[src/rtl/if_id_pkg.sv]
// Shared IF/ID types and constants for the 5-stage core.
// Bubble encoding and default payload layout live here.
package if_id_pkg;

    localparam int unsigned XLEN_DEF = 64;
    localparam int unsigned ILEN_DEF = 32;

    localparam logic [ILEN_DEF-1:0] NOP_INSTR = 32'h0000_0013;

    typedef struct packed {
        logic [ILEN_DEF-1:0] instr;
        logic [XLEN_DEF-1:0] pc;
    } if_id_payload_t;

endpackage

[src/rtl/pipe_skid_buf.sv]
// Generic valid/ready register with a 1-entry skid slot.
// in_ready comes straight from a flop; empty main entry holds BUBBLE.
module pipe_skid_buf #(
    parameter int unsigned W = 8,
    parameter logic [W-1:0] BUBBLE = '0
) (
    input  logic         clk,
    input  logic         reset,
    input  logic         flush,
    input  logic         in_valid,
    output logic         in_ready,
    input  logic [W-1:0] in_data,
    output logic         out_valid,
    input  logic         out_ready,
    output logic [W-1:0] out_data
);

    logic         main_v;
    logic         skid_v;
    logic [W-1:0] main_q;
    logic [W-1:0] skid_q;

    logic push;
    logic skid_pop;
    logic skid_hold;
    logic load_main;
    logic load_skid;
    logic drain;

    assign in_ready  = ~skid_v;
    assign out_valid = main_v;
    assign out_data  = main_q;

    // Mutually exclusive actions so the decoder below is truly unique.
    always_comb begin
        push      = in_valid & ~skid_v;
        skid_pop  = skid_v & out_ready;
        skid_hold = skid_v & ~out_ready;
        load_main = push & (~main_v | out_ready);
        load_skid = push & main_v & ~out_ready;
        drain     = ~skid_v & ~push & main_v & out_ready;
    end

    always_ff @(posedge clk) begin
        if (reset) begin
            main_v <= 1'b0;
            skid_v <= 1'b0;
            main_q <= BUBBLE;
            skid_q <= '0;
        end else if (flush) begin
            main_v <= 1'b0;
            skid_v <= 1'b0;
            main_q <= BUBBLE;
            skid_q <= '0;
        end else begin
            unique case (1'b1)
                skid_pop: begin
                    main_q <= skid_q;
                    skid_v <= 1'b0;
                end
                skid_hold: ;
                load_main: begin
                    main_q <= in_data;
                    main_v <= 1'b1;
                end
                load_skid: begin
                    skid_q <= in_data;
                    skid_v <= 1'b1;
                end
                drain: begin
                    main_q <= BUBBLE;
                    main_v <= 1'b0;
                end
                default: ;
            endcase
        end
    end

endmodule

[src/rtl/if_id_pipe_reg.sv]
// IF/ID stage: skid-buffered instr+PC with flush and NOP bubbles.
// Define IFID_PERF_EN to add saturating stall/flush counters.
module if_id_pipe_reg
    import if_id_pkg::*;
#(
    parameter int unsigned XLEN = if_id_pkg::XLEN_DEF,
    parameter int unsigned ILEN = if_id_pkg::ILEN_DEF,
    parameter logic [ILEN-1:0] NOP_INSTR = if_id_pkg::NOP_INSTR,
    parameter int unsigned CNT_W = 16
) (
    input  logic            clk,
    input  logic            reset,
    input  logic            flush,
    input  logic            in_valid,
    output logic            in_ready,
    input  logic [ILEN-1:0] in_instr,
    input  logic [XLEN-1:0] in_pc,
    output logic            out_valid,
    input  logic            out_ready,
    output logic [ILEN-1:0] out_instr,
`ifdef IFID_PERF_EN
    output logic [XLEN-1:0] out_pc,
    output logic [CNT_W-1:0] stall_cnt,
    output logic [CNT_W-1:0] flush_cnt
`else
    output logic [XLEN-1:0] out_pc
`endif
);

    // Same layout as if_id_payload_t, sized by this instance.
    typedef struct packed {
        logic [ILEN-1:0] instr;
        logic [XLEN-1:0] pc;
    } payload_t;

    localparam payload_t BUBBLE = '{instr: NOP_INSTR, pc: '0};

    payload_t in_pl;
    payload_t out_pl;

    assign in_pl     = '{instr: in_instr, pc: in_pc};
    assign out_instr = out_pl.instr;
    assign out_pc    = out_pl.pc;

    pipe_skid_buf #(
        .W      ($bits(payload_t)),
        .BUBBLE (BUBBLE)
    ) u_buf (
        .clk       (clk),
        .reset     (reset),
        .flush     (flush),
        .in_valid  (in_valid),
        .in_ready  (in_ready),
        .in_data   (in_pl),
        .out_valid (out_valid),
        .out_ready (out_ready),
        .out_data  (out_pl)
    );

`ifdef IFID_PERF_EN
    always_ff @(posedge clk) begin
        if (reset) begin
            stall_cnt <= '0;
            flush_cnt <= '0;
        end else begin
            if (out_valid && !out_ready && !(&stall_cnt))
                stall_cnt <= stall_cnt + 1'b1;
            if (flush && !(&flush_cnt))
                flush_cnt <= flush_cnt + 1'b1;
        end
    end
`endif

endmodule

[config.mk]
export PLATFORM = ihp-sg13g2
export DESIGN_NAME = if_id_pipe_reg
export DESIGN_NICKNAME = d
export VERILOG_FILES = /design/src/rtl/if_id_pkg.sv /design/src/rtl/pipe_skid_buf.sv /design/src/rtl/if_id_pipe_reg.sv
export SDC_FILE = /design/constraint.sdc
export NUM_CORES = 1
export LEC_CHECK = 0
export BUFFER_PORTS_ARGS = -buffer_cell sg13g2_buf_2
export CORE_ASPECT_RATIO = 0.7
export CORE_UTILIZATION = 56
export DETAILED_ROUTE_END_ITERATION = 7
export GPL_TIMING_DRIVEN = 0
export PLACE_DENSITY_LB_ADDON = 0.12
export SETUP_SLACK_MARGIN = 0.02
export SLEW_MARGIN = 20
export SYNTH_ARGS = -nofsm -noshare
export SYNTH_HDL_FRONTEND = slang
export SYNTH_HIERARCHICAL = 1
export SYNTH_SLANG_ARGS = --single-unit
[constraint.sdc]
create_clock -name clk -period 1.39 [get_ports clk]
set_input_delay 0.278 -clock clk [delete_from_list [all_inputs] [get_ports clk]]
set_output_delay 0.278 -clock clk [all_outputs]
set_load 0.02 [all_outputs]
==> flow_summary.toml, run 1 <==
[floorplanning]
io_pins = 199
die_x_um = 245
die_h_um = 182
nWellTaps = 0
core-area_mm2 = 0.0301
rows = 38
initial_utilization = 0.575
die_area_mm2 = 0.0446

[grt]
gr-total-overflow = 0
track_usage = 0.116
grt_pass1_vias = 8701
antenna_found_initial = 0
grt_pass1_wl_mm = 60.2
grt_start_max_net_pins = 17

[place]
gp_congestion = 0.532
place_area_mm2 = 0.0210
numPortBuffers = 197
post-place-ws_ns = -0.534
dp_hpwl_mm = 31.0

[cts]
clkSinkCount = 194
cts_tree = "built"
cts-root-buf = "buf_8"
cts_made_buffers = 49
clkSlewWorstSetupHoldPaths_ns = 0.03
h-tree-depth = 5
cts_buffer_depth = 3
ctsHoldBuffers = 0
clkLatencyLatePin_ns = 0.37

[outcome]
violations = "max-fanout violations"
status = "complete, but fails checks"

[synthesis]
netlist_area_mm2 = 0.0173
synthDistinctLibCells = 25
syn_inst = 974
synth.ff_latch_count = 194
yosysSeqAreaShare = 0.550
ys_warn_count = 4
syn_avg_cell_area_um2 = 17.7

[sta]
hold_violations = 0
grt_setup_unrepaired = "false"
min_period_ns = 1.29
fin_ws_ns = 0.101
fin_crit_sh = 0.927
finalMaxSlewViolations = 0
drv_fanout = 1
setup_viol = 0
fin_skew_ns = 0.00369
fmax_mhz = 776
max_slew_margin = 0.883
worst_pin_slew_ns = 0.294

[power_and_ir_drop]
ir_drop_uv = 15700
power_density_mw_per_mm2 = 615
p_leak_nw = 617

[worst_setup_path]
worstSetupPathType = "flop to flop"
cp.arrival_ns = 1.53
worstPathRequired_ns = 1.63
critPathLaunchType = "flop"
r2r_slack_ns = 0.10
end_kind = "flop"
worst-path-max-fanout = 8

[finish]
area_growth_pct = 31.2
layout_common_cells = "237 x buf_2, 194 x tiehi, 193 x dfrbpq_1"
nNetsFinal = 1597
final_common_cell = "buf_2"
drive_gt1_frac = 0.299
stdcell_area_mm2 = 0.0227
insertedDiodeCount = 0
fill_cells = 1334

[detailed_routing]
num_vias = 8227
drtIter0Drc = 429
routed_wl_mm = 39.7
wire_per_inst_um = 26.5
dr.pass1.iters = 4
vias_per_cell = 5.50
antenna_left = 0
drc = 0

[flow_run]
cap_violations = 0

[hold_path]
hold_class = "input port to flop"
per-stage QoR:
| step | setup TNS [ns] | hold slack, ns | power [mW] | instances | utilization |
|---|---|---|---|---|---|
| 6_report | 0 | 0.0794 | 13.9 | 1496 | 0.754 |
| 5_1_grt | 0 | 0.0493 | 14.3 | 1496 | 0.754 |
| 4_1_cts | 0 | 0.0526 | 13.9 | 1496 | 0.753 |
| 3_5_place_dp | -33.61 | 0.289 | 8.83 | 1445 | 0.700 |
| 3_3_place_gp | 0 | 0.287 | 8.75 | 1364 | 0.681 |
| 2_1_floorplan | 0 | 0.279 | 8.40 | 1167 | - |
metal layers:
metal	track usage	wire (um)	vias to the layer above	part of all wire
Metal4	0.00305	1140	0	0.029
Metal1	-	-	4305	-
Metal2	0.282	20600	3731	0.52
Metal3	0.191	18000	191	0.45
Metal5	0	0	-	0
worst max-delay path, stage by stage (launching register included):
cell,delay (ns)
dfrbpq_1,0.18
buf_8,0.09
nor2_2,0.06
mux2_1,0.18
buf_8,0.10
buf_8,0.08
buf_8,0.09
buf_8,0.08
buf_2,0.11
nor2b_2,0.11
nor3_2,0.09
sequential cells by signal (all words and copies together), names as in the netlist:
name	flops
u_buf/skid_v	1
u_buf/skid_q	96
u_buf/out_valid	1
u_buf/out_data	96
path summary, 6_finish.rpt:
check	startpoint	end	cells after the start
max reg2reg	u_buf/skid_v	u_buf/out_data[27]	10
min reg2reg	u_buf/skid_q[0]	u_buf/skid_q[0]	2
min	in_instr[16]	u_buf/skid_q[80]	3
max	u_buf/skid_v	u_buf/out_data[27]	10
kinds of logic after synthesis:
logic type / synth area share
other: 0.000420
buffers and inverters: 0.0685
flip-flops: 0.550
AO/OA/AOI/OAI: 0.165
multiplexers: 0.00210
AND/OR/NAND/NOR: 0.213
synthesized netlist by cell type:
cell / number / area share
o21ai_1: 97 / 0.051
nor3_2: 40 / 0.038
inv_2: 1 / 0.00042
nor2_1: 1 / 0.00042
dfrbpq_1: 194 / 0.55
or2_1: 1 / 0.00053
buf_16: 5 / 0.013
a21oi_2: 40 / 0.034
nor2_2: 2 / 0.0013
and2_1: 1 / 0.00053
buf_1: 39 / 0.016
inv_1: 2 / 0.00063
buf_2: 21 / 0.011
buf_8: 16 / 0.022
nor2b_1: 93 / 0.049
nand3_1: 4 / 0.0021
nor3_1: 53 / 0.028
buf_4: 6 / 0.0050
a21oi_1: 154 / 0.081
tiehi: 1 / 0.00042
mux2_1: 2 / 0.0021
nand2_2: 42 / 0.026
and3_1: 1 / 0.00074
nor2b_2: 1 / 0.00074
nand2_1: 157 / 0.066
area by class of cell:
class                           instances  area (um^2)  share of cell area
Buffer                                 87         1160              0.0514
Clock buffer                           49         1500              0.0664
Clock inverter                          2         10.9            0.000480
Inverter                                3         18.1            0.000801
Multi-Input combinational cell        689         6580               0.290
Sequential cell                       194         9510               0.419
Tie cell                              194         1410              0.0621
Timing Repair Buffer                  278         2470               0.109
power by group:
group          switching, mW  internal [mW]
Sequential            0.0451           7.71
Clock                   1.73           3.42
Combinational          0.620          0.412
timing repair:
action | 4_1_cts | 5_1_grt
pin swaps | 0 | 1
setup buffers | 0 | 0
endpoints found under the setup margin | 104 | 95
gates resized for setup | 25 | 10
Power figures use the tool's default switching activity.
==> run 2, diff against run 1 <==
--- a/config.mk
+++ b/config.mk
@@ -11,6 +11,7 @@
 export DETAILED_ROUTE_END_ITERATION = 7
 export GPL_TIMING_DRIVEN = 0
 export PLACE_DENSITY_LB_ADDON = 0.12
+export RECOVER_POWER = 50
 export SETUP_SLACK_MARGIN = 0.02
 export SLEW_MARGIN = 20
 export SYNTH_ARGS = -nofsm -noshare
==> constraint.sdc (replaced) <==
create_clock -name clk -period 1.39 [get_ports clk]
set_input_delay 0.278 -clock clk [delete_from_list [all_inputs] [get_ports clk]]
set_output_delay 0.278 -clock clk [all_outputs]
set_load 0.01 [all_outputs]
==> run 2 against run 1 <==
Net effect: the flow still finishes with violations (max-fanout violations); sequential share of layout area grew 0.50 points; cell count is the same; global-route usage is the same; utilization shrank 0.88 points; register-to-register slack is essentially flat; sequential cell count is the same; setup slack lost 0.00087 ns; final area shrank 1.2%; combinational power shrank 7%; sequential power is essentially flat; wire length shrank 0.23%; critical endpoint unchanged.
==> flow_summary.toml, run 2 (synthesized netlist as in run 1, its figures left out) <==
[place]
place_area_mm2 = 0.0210
dp_hpwl_mm = 31.0
gp_congestion = 0.532
numPortBuffers = 197
placed_cells = 1445

[cts]
clkSinkCount = 194
cts_tree = "built"
h-tree-depth = 5
cts-root-buf = "buf_8"
clkLatencyLatePin_ns = 0.37
clkSlewWorstSetupHoldPaths_ns = 0.03
cts_buffer_depth = 3
cts_made_buffers = 49
ctsHoldBuffers = 0
post-cts-setup-buffers = 0

[worst_setup_path]
critPathLaunchType = "flop"
worst_path_most_repeated_cell = "buf_8"
worstSetupStartpoint = "u_buf/skid_v"
cp.arrival_ns = 1.53
r2r_slack_ns = 0.10
crit_chain = "buf_8 > nor2_2 > mux2_1 > buf_8 > buf_8 > buf_8 > buf_8 > buf_2 > nor2b_2 > nor3_2"
reg2reg_from = "u_buf/skid_v"
worst-path-max-fanout = 8
cp_slowest_cell = "dfrbpq_1"
cpPeakStageDelay_ns = 0.18
worstPathRequired_ns = 1.63
end_kind = "flop"
worstSetupPathType = "flop to flop"

[detailed_routing]
num_vias = 8212
antenna_left = 0
wire_per_inst_um = 26.5
drc = 0
routed_wl_mm = 39.6
vias_per_cell = 5.49
drtIter0Drc = 464
highest_layer = "Metal4"
wl_metal2_mm = 20.6
dr.pass1.iters = 4
wl_metal4_um = 964
wl_metal3_mm = 18.0

[grt]
grt_start_max_net_pins = 17
grt_pass1_wl_mm = 60.2
track_usage = 0.116
gr-total-overflow = 0
antenna_found_initial = 0
grt_pass1_vias = 8701

[finish]
area_growth_pct = 29.7
drive_gt1_frac = 0.225
fin_cells = 1496
insertedDiodeCount = 0
finish.utilization = 0.745
fill_cells = 1389
final_common_cell = "buf_1"
layout_common_cells = "204 x buf_1, 194 x tiehi, 193 x dfrbpq_1"
nNetsFinal = 1597
stdcell_area_mm2 = 0.0224

[outcome]
violations = "max-fanout violations"
status = "complete, but fails checks"

[sta]
fmax_mhz = 775
hold_ws_ns = 0.0787
hold_violations = 0
drv_fanout = 1
fin_skew_ns = 0.00384
fin_crit_sh = 0.928
worst_pin_slew_ns = 0.287
setup_viol = 0
finalMaxSlewViolations = 0
min_period_ns = 1.29
max_slew_margin = 0.885
grt_setup_unrepaired = "false"

[floorplanning]
io_pins = 199
die_x_um = 245
die_h_um = 182
initial_utilization = 0.575
core-area_mm2 = 0.0301
nWellTaps = 0
die_area_mm2 = 0.0446
rows = 38

[power_and_ir_drop]
p_leak_nw = 618
finalPower_mw = 13.9
ir_drop_uv = 15200
power_density_mw_per_mm2 = 619

[hold_path]
hold_class = "input port to flop"
hp-start = "in_instr[16]"

[flow_run]
cap_violations = 0
[run 2: cell count changes in the layout (fill, tap and decap cells not counted)]
cell | before | now
buf_4 | 10 | 9
buf_2 | 237 | 133
nor2b_1 | 92 | 93
buf_8 | 51 | 47
nor2b_2 | 2 | 1
buf_1 | 95 | 204
[run 2: path summary, 6_finish.rpt]
kind,to,depth (start not counted)
setup / recovery,u_buf/out_data[27],10
hold / removal,u_buf/skid_q[80],3
setup reg to reg,u_buf/out_data[27],10
hold reg to reg,u_buf/skid_q[0],2
[run 2: worst max-delay path, delay by kind of cell (launching register included)]
family / cells / cell delay, ns
AND/OR/NAND/NOR: 3 / 0.26
flip-flops: 1 / 0.18
multiplexers: 1 / 0.18
buffers and inverters: 6 / 0.54
[run 2: metrics by stage]
step	setup slack (ns)	setup TNS, ns
CTS	0.0204	0
finish	0.100	0
global route	0.0166	0
floorplan	0.342	0
global placement	0.178	0
detailed placement	-0.534	-33.61
[run 2: power by group]
part / switching, mW / internal [mW] / total (mW)
logic: 0.578 / 0.383 / 0.961
registers: 0.0437 / 7.71 / 7.76
clock network: 1.73 / 3.42 / 5.15
[run 2: area by class of cell]
type                       instances  area, um^2  share of cell area
sequential                       194        9510               0.424
multi-input combinational        689        6580               0.294
timing repair buffer             278        2300               0.103
clock buffer                      49        1500              0.0672
tie                              194        1410              0.0629
buffer                            87        1080              0.0481
inverter                           3        18.1            0.000810
clock inverter                     2        10.9            0.000486
[run 2: what timing repair did]
action,in CTS,in global routing
gates resized for setup,25,10
endpoints found under the setup margin,104,95
pin swaps,0,1
hold endpoints to repair,0,0
[run 2: per-layer routing]
| metal | vias to the layer above | GRT usage |
|---|---|---|
| Metal3 | 175 | 0.191 |
| Metal2 | 3735 | 0.282 |
| Metal5 | - | 0 |
| Metal1 | 4302 | - |
| Metal4 | 0 | 0.00305 |
==> run 3, diff against run 2 <==
--- a/config.mk
+++ b/config.mk
@@ -6,7 +6,7 @@
 export NUM_CORES = 1
 export LEC_CHECK = 0
 export BUFFER_PORTS_ARGS = -buffer_cell sg13g2_buf_2
-export CORE_ASPECT_RATIO = 0.7
+export CORE_ASPECT_RATIO = 2
 export CORE_UTILIZATION = 56
 export DETAILED_ROUTE_END_ITERATION = 7
 export GPL_TIMING_DRIVEN = 0
==> run 3 against run 2 <==
Net effect: the flow still finishes with violations (max-fanout violations); fmax fell by 0.50%; hold slack got worse by 0.0059 ns; non-clock buffer count did not move; utilization fell by 0.93 points; wire length fell by 0.96%; final area barely moved; via count rose by 0.16%; global-route usage rose by 0.064 points; sequential power barely moved; sequential cell count did not move; sequential share of layout area barely moved; critical endpoint is now u_buf/out_data[84]; highest routed layer unchanged.
==> flow_summary.toml, run 3 (synthesized netlist as in run 1, its figures left out) <==
[hold_path]
hold_depth = 3
hold_class = "input port to flop"
hp-start = "in_instr[12]"
min_to = "u_buf/skid_q[76]"

[cts]
clkSlewWorstSetupHoldPaths_ns = 0.03
cts-root-buf = "buf_8"
ctsHoldBuffers = 0
post-cts-setup-buffers = 0
clkSinkCount = 194
clkLatencyLatePin_ns = 0.38
cts_buffer_depth = 3
cts_tree = "built"
cts_made_buffers = 49
h-tree-depth = 5

[sta]
fin_crit_sh = 0.933
setup_viol = 0
min_period_ns = 1.30
hold_violations = 0
finalMaxSlewViolations = 0
grt_setup_unrepaired = "false"
fin_skew_ns = 0.00870
worst_pin_slew_ns = 0.292
fmax_mhz = 771
drv_fanout = 1
max_slew_margin = 0.884

[floorplanning]
die_x_um = 159
io_pins = 199
initial_utilization = 0.568
die_area_mm2 = 0.0451
die_h_um = 283
rows = 65
nWellTaps = 0
core-area_mm2 = 0.0304

[finish]
final_common_cell = "buf_1"
drive_gt1_frac = 0.228
area_growth_pct = 29.6
nNetsFinal = 1597
insertedDiodeCount = 0
stdcell_area_mm2 = 0.0224
layout_common_cells = "200 x buf_1, 194 x tiehi, 193 x dfrbpq_1"

[detailed_routing]
wl_metal3_mm = 15.7
drc = 0
num_vias = 8225
vias_per_cell = 5.50
routed_wl_mm = 39.2
dr.pass1.iters = 7
wl_metal2_mm = 22.0
wl_metal4_mm = 1.56
antenna_left = 0
drtIter0Drc = 496
wire_per_inst_um = 26.2

[power_and_ir_drop]
p_leak_nw = 626
finalPower_mw = 13.8
power_density_mw_per_mm2 = 618
ir_drop_uv = 10000

[grt]
grt_pass1_vias = 8481
grt_start_max_net_pins = 17
gr-total-overflow = 0
track_usage = 0.117
grt_pass1_wl_mm = 59.9
antenna_found_initial = 0

[worst_setup_path]
worstPathRequired_ns = 1.62
regToRegEndpoint = "u_buf/out_data[84]"
critPathLaunchType = "flop"
worstSetupPathType = "flop to flop"
cp.arrival_ns = 1.53
end_kind = "flop"
r2r_slack_ns = 0.09
rr_worst_depth = 8
reg2reg_from = "u_buf/skid_v"
worst-path-max-fanout = 8

[place]
gp_congestion = 0.530
numPortBuffers = 197
place_area_mm2 = 0.0210
dp_hpwl_mm = 30.9

[flow_run]
cap_violations = 0

[outcome]
violations = "max-fanout violations"
status = "complete, but fails checks"
[run 3: timing repair]
item | 4_1_cts | 5_1_grt
endpoints found under the setup margin | 105 | 84
resized for setup | 22 | 16
gates cloned | 0 | 0
[run 3: how the worst max path moves through the flow]
stage,from,end
after global placement,reset,u_buf/out_data[6]
after CTS,u_buf/skid_v,u_buf/skid_q[55]
after detailed placement,out_ready,u_buf/skid_q[55]
final,u_buf/skid_v,u_buf/out_data[84]
after global routing,u_buf/out_valid,u_buf/out_data[94]
after floorplan,in_valid,u_buf/skid_q[55]
[run 3: worst max-delay path, stage by stage, from the launching register on]
cell and delay [ns]:
dfrbpq_1 0.18, buf_8 0.09, nand2_2 0.06, buf_4 0.11
buf_2 0.16, buf_1 0.14, buf_1 0.21, o21ai_1 0.11
nor3_1 0.10
[run 3: layout make-up]
class | count | area (um^2)
Inverter | 3 | 18.1
Multi-Input combinational cell | 689 | 6580
Fill cell | 1488 | 8040
Buffer | 87 | 1060
Clock inverter | 2 | 10.9
Timing Repair Buffer | 278 | 2310
Tie cell | 194 | 1410
Clock buffer | 49 | 1500
Sequential cell | 194 | 9510
[run 3: per-layer routing]
layer	GRT usage	part of all wire
Metal2	0.322	0.56
Metal3	0.164	0.40
Metal4	0.00180	0.040
Metal5	0	0
[run 3: power breakdown]
group | switching (mW) | internal (mW)
Clock | 1.72 | 3.42
Sequential | 0.0408 | 7.71
Combinational | 0.571 | 0.380
Total | 2.33 | 11.5
[run 3: metrics by stage]
stage | setup TNS, ns | setup slack (ns) | util | hold WS, ns | std cells
floorplan | 0 | 0.342 | - | 0.279 | 1167
global placement | 0 | 0.183 | 0.672 | 0.288 | 1364
detailed placement | -30.36 | -0.495 | 0.691 | 0.291 | 1444
CTS | 0 | 0.0202 | 0.743 | 0.0530 | 1495
global route | 0 | 0.0150 | 0.736 | 0.0498 | 1496
finish | 0 | 0.0937 | 0.736 | 0.0729 | 1496
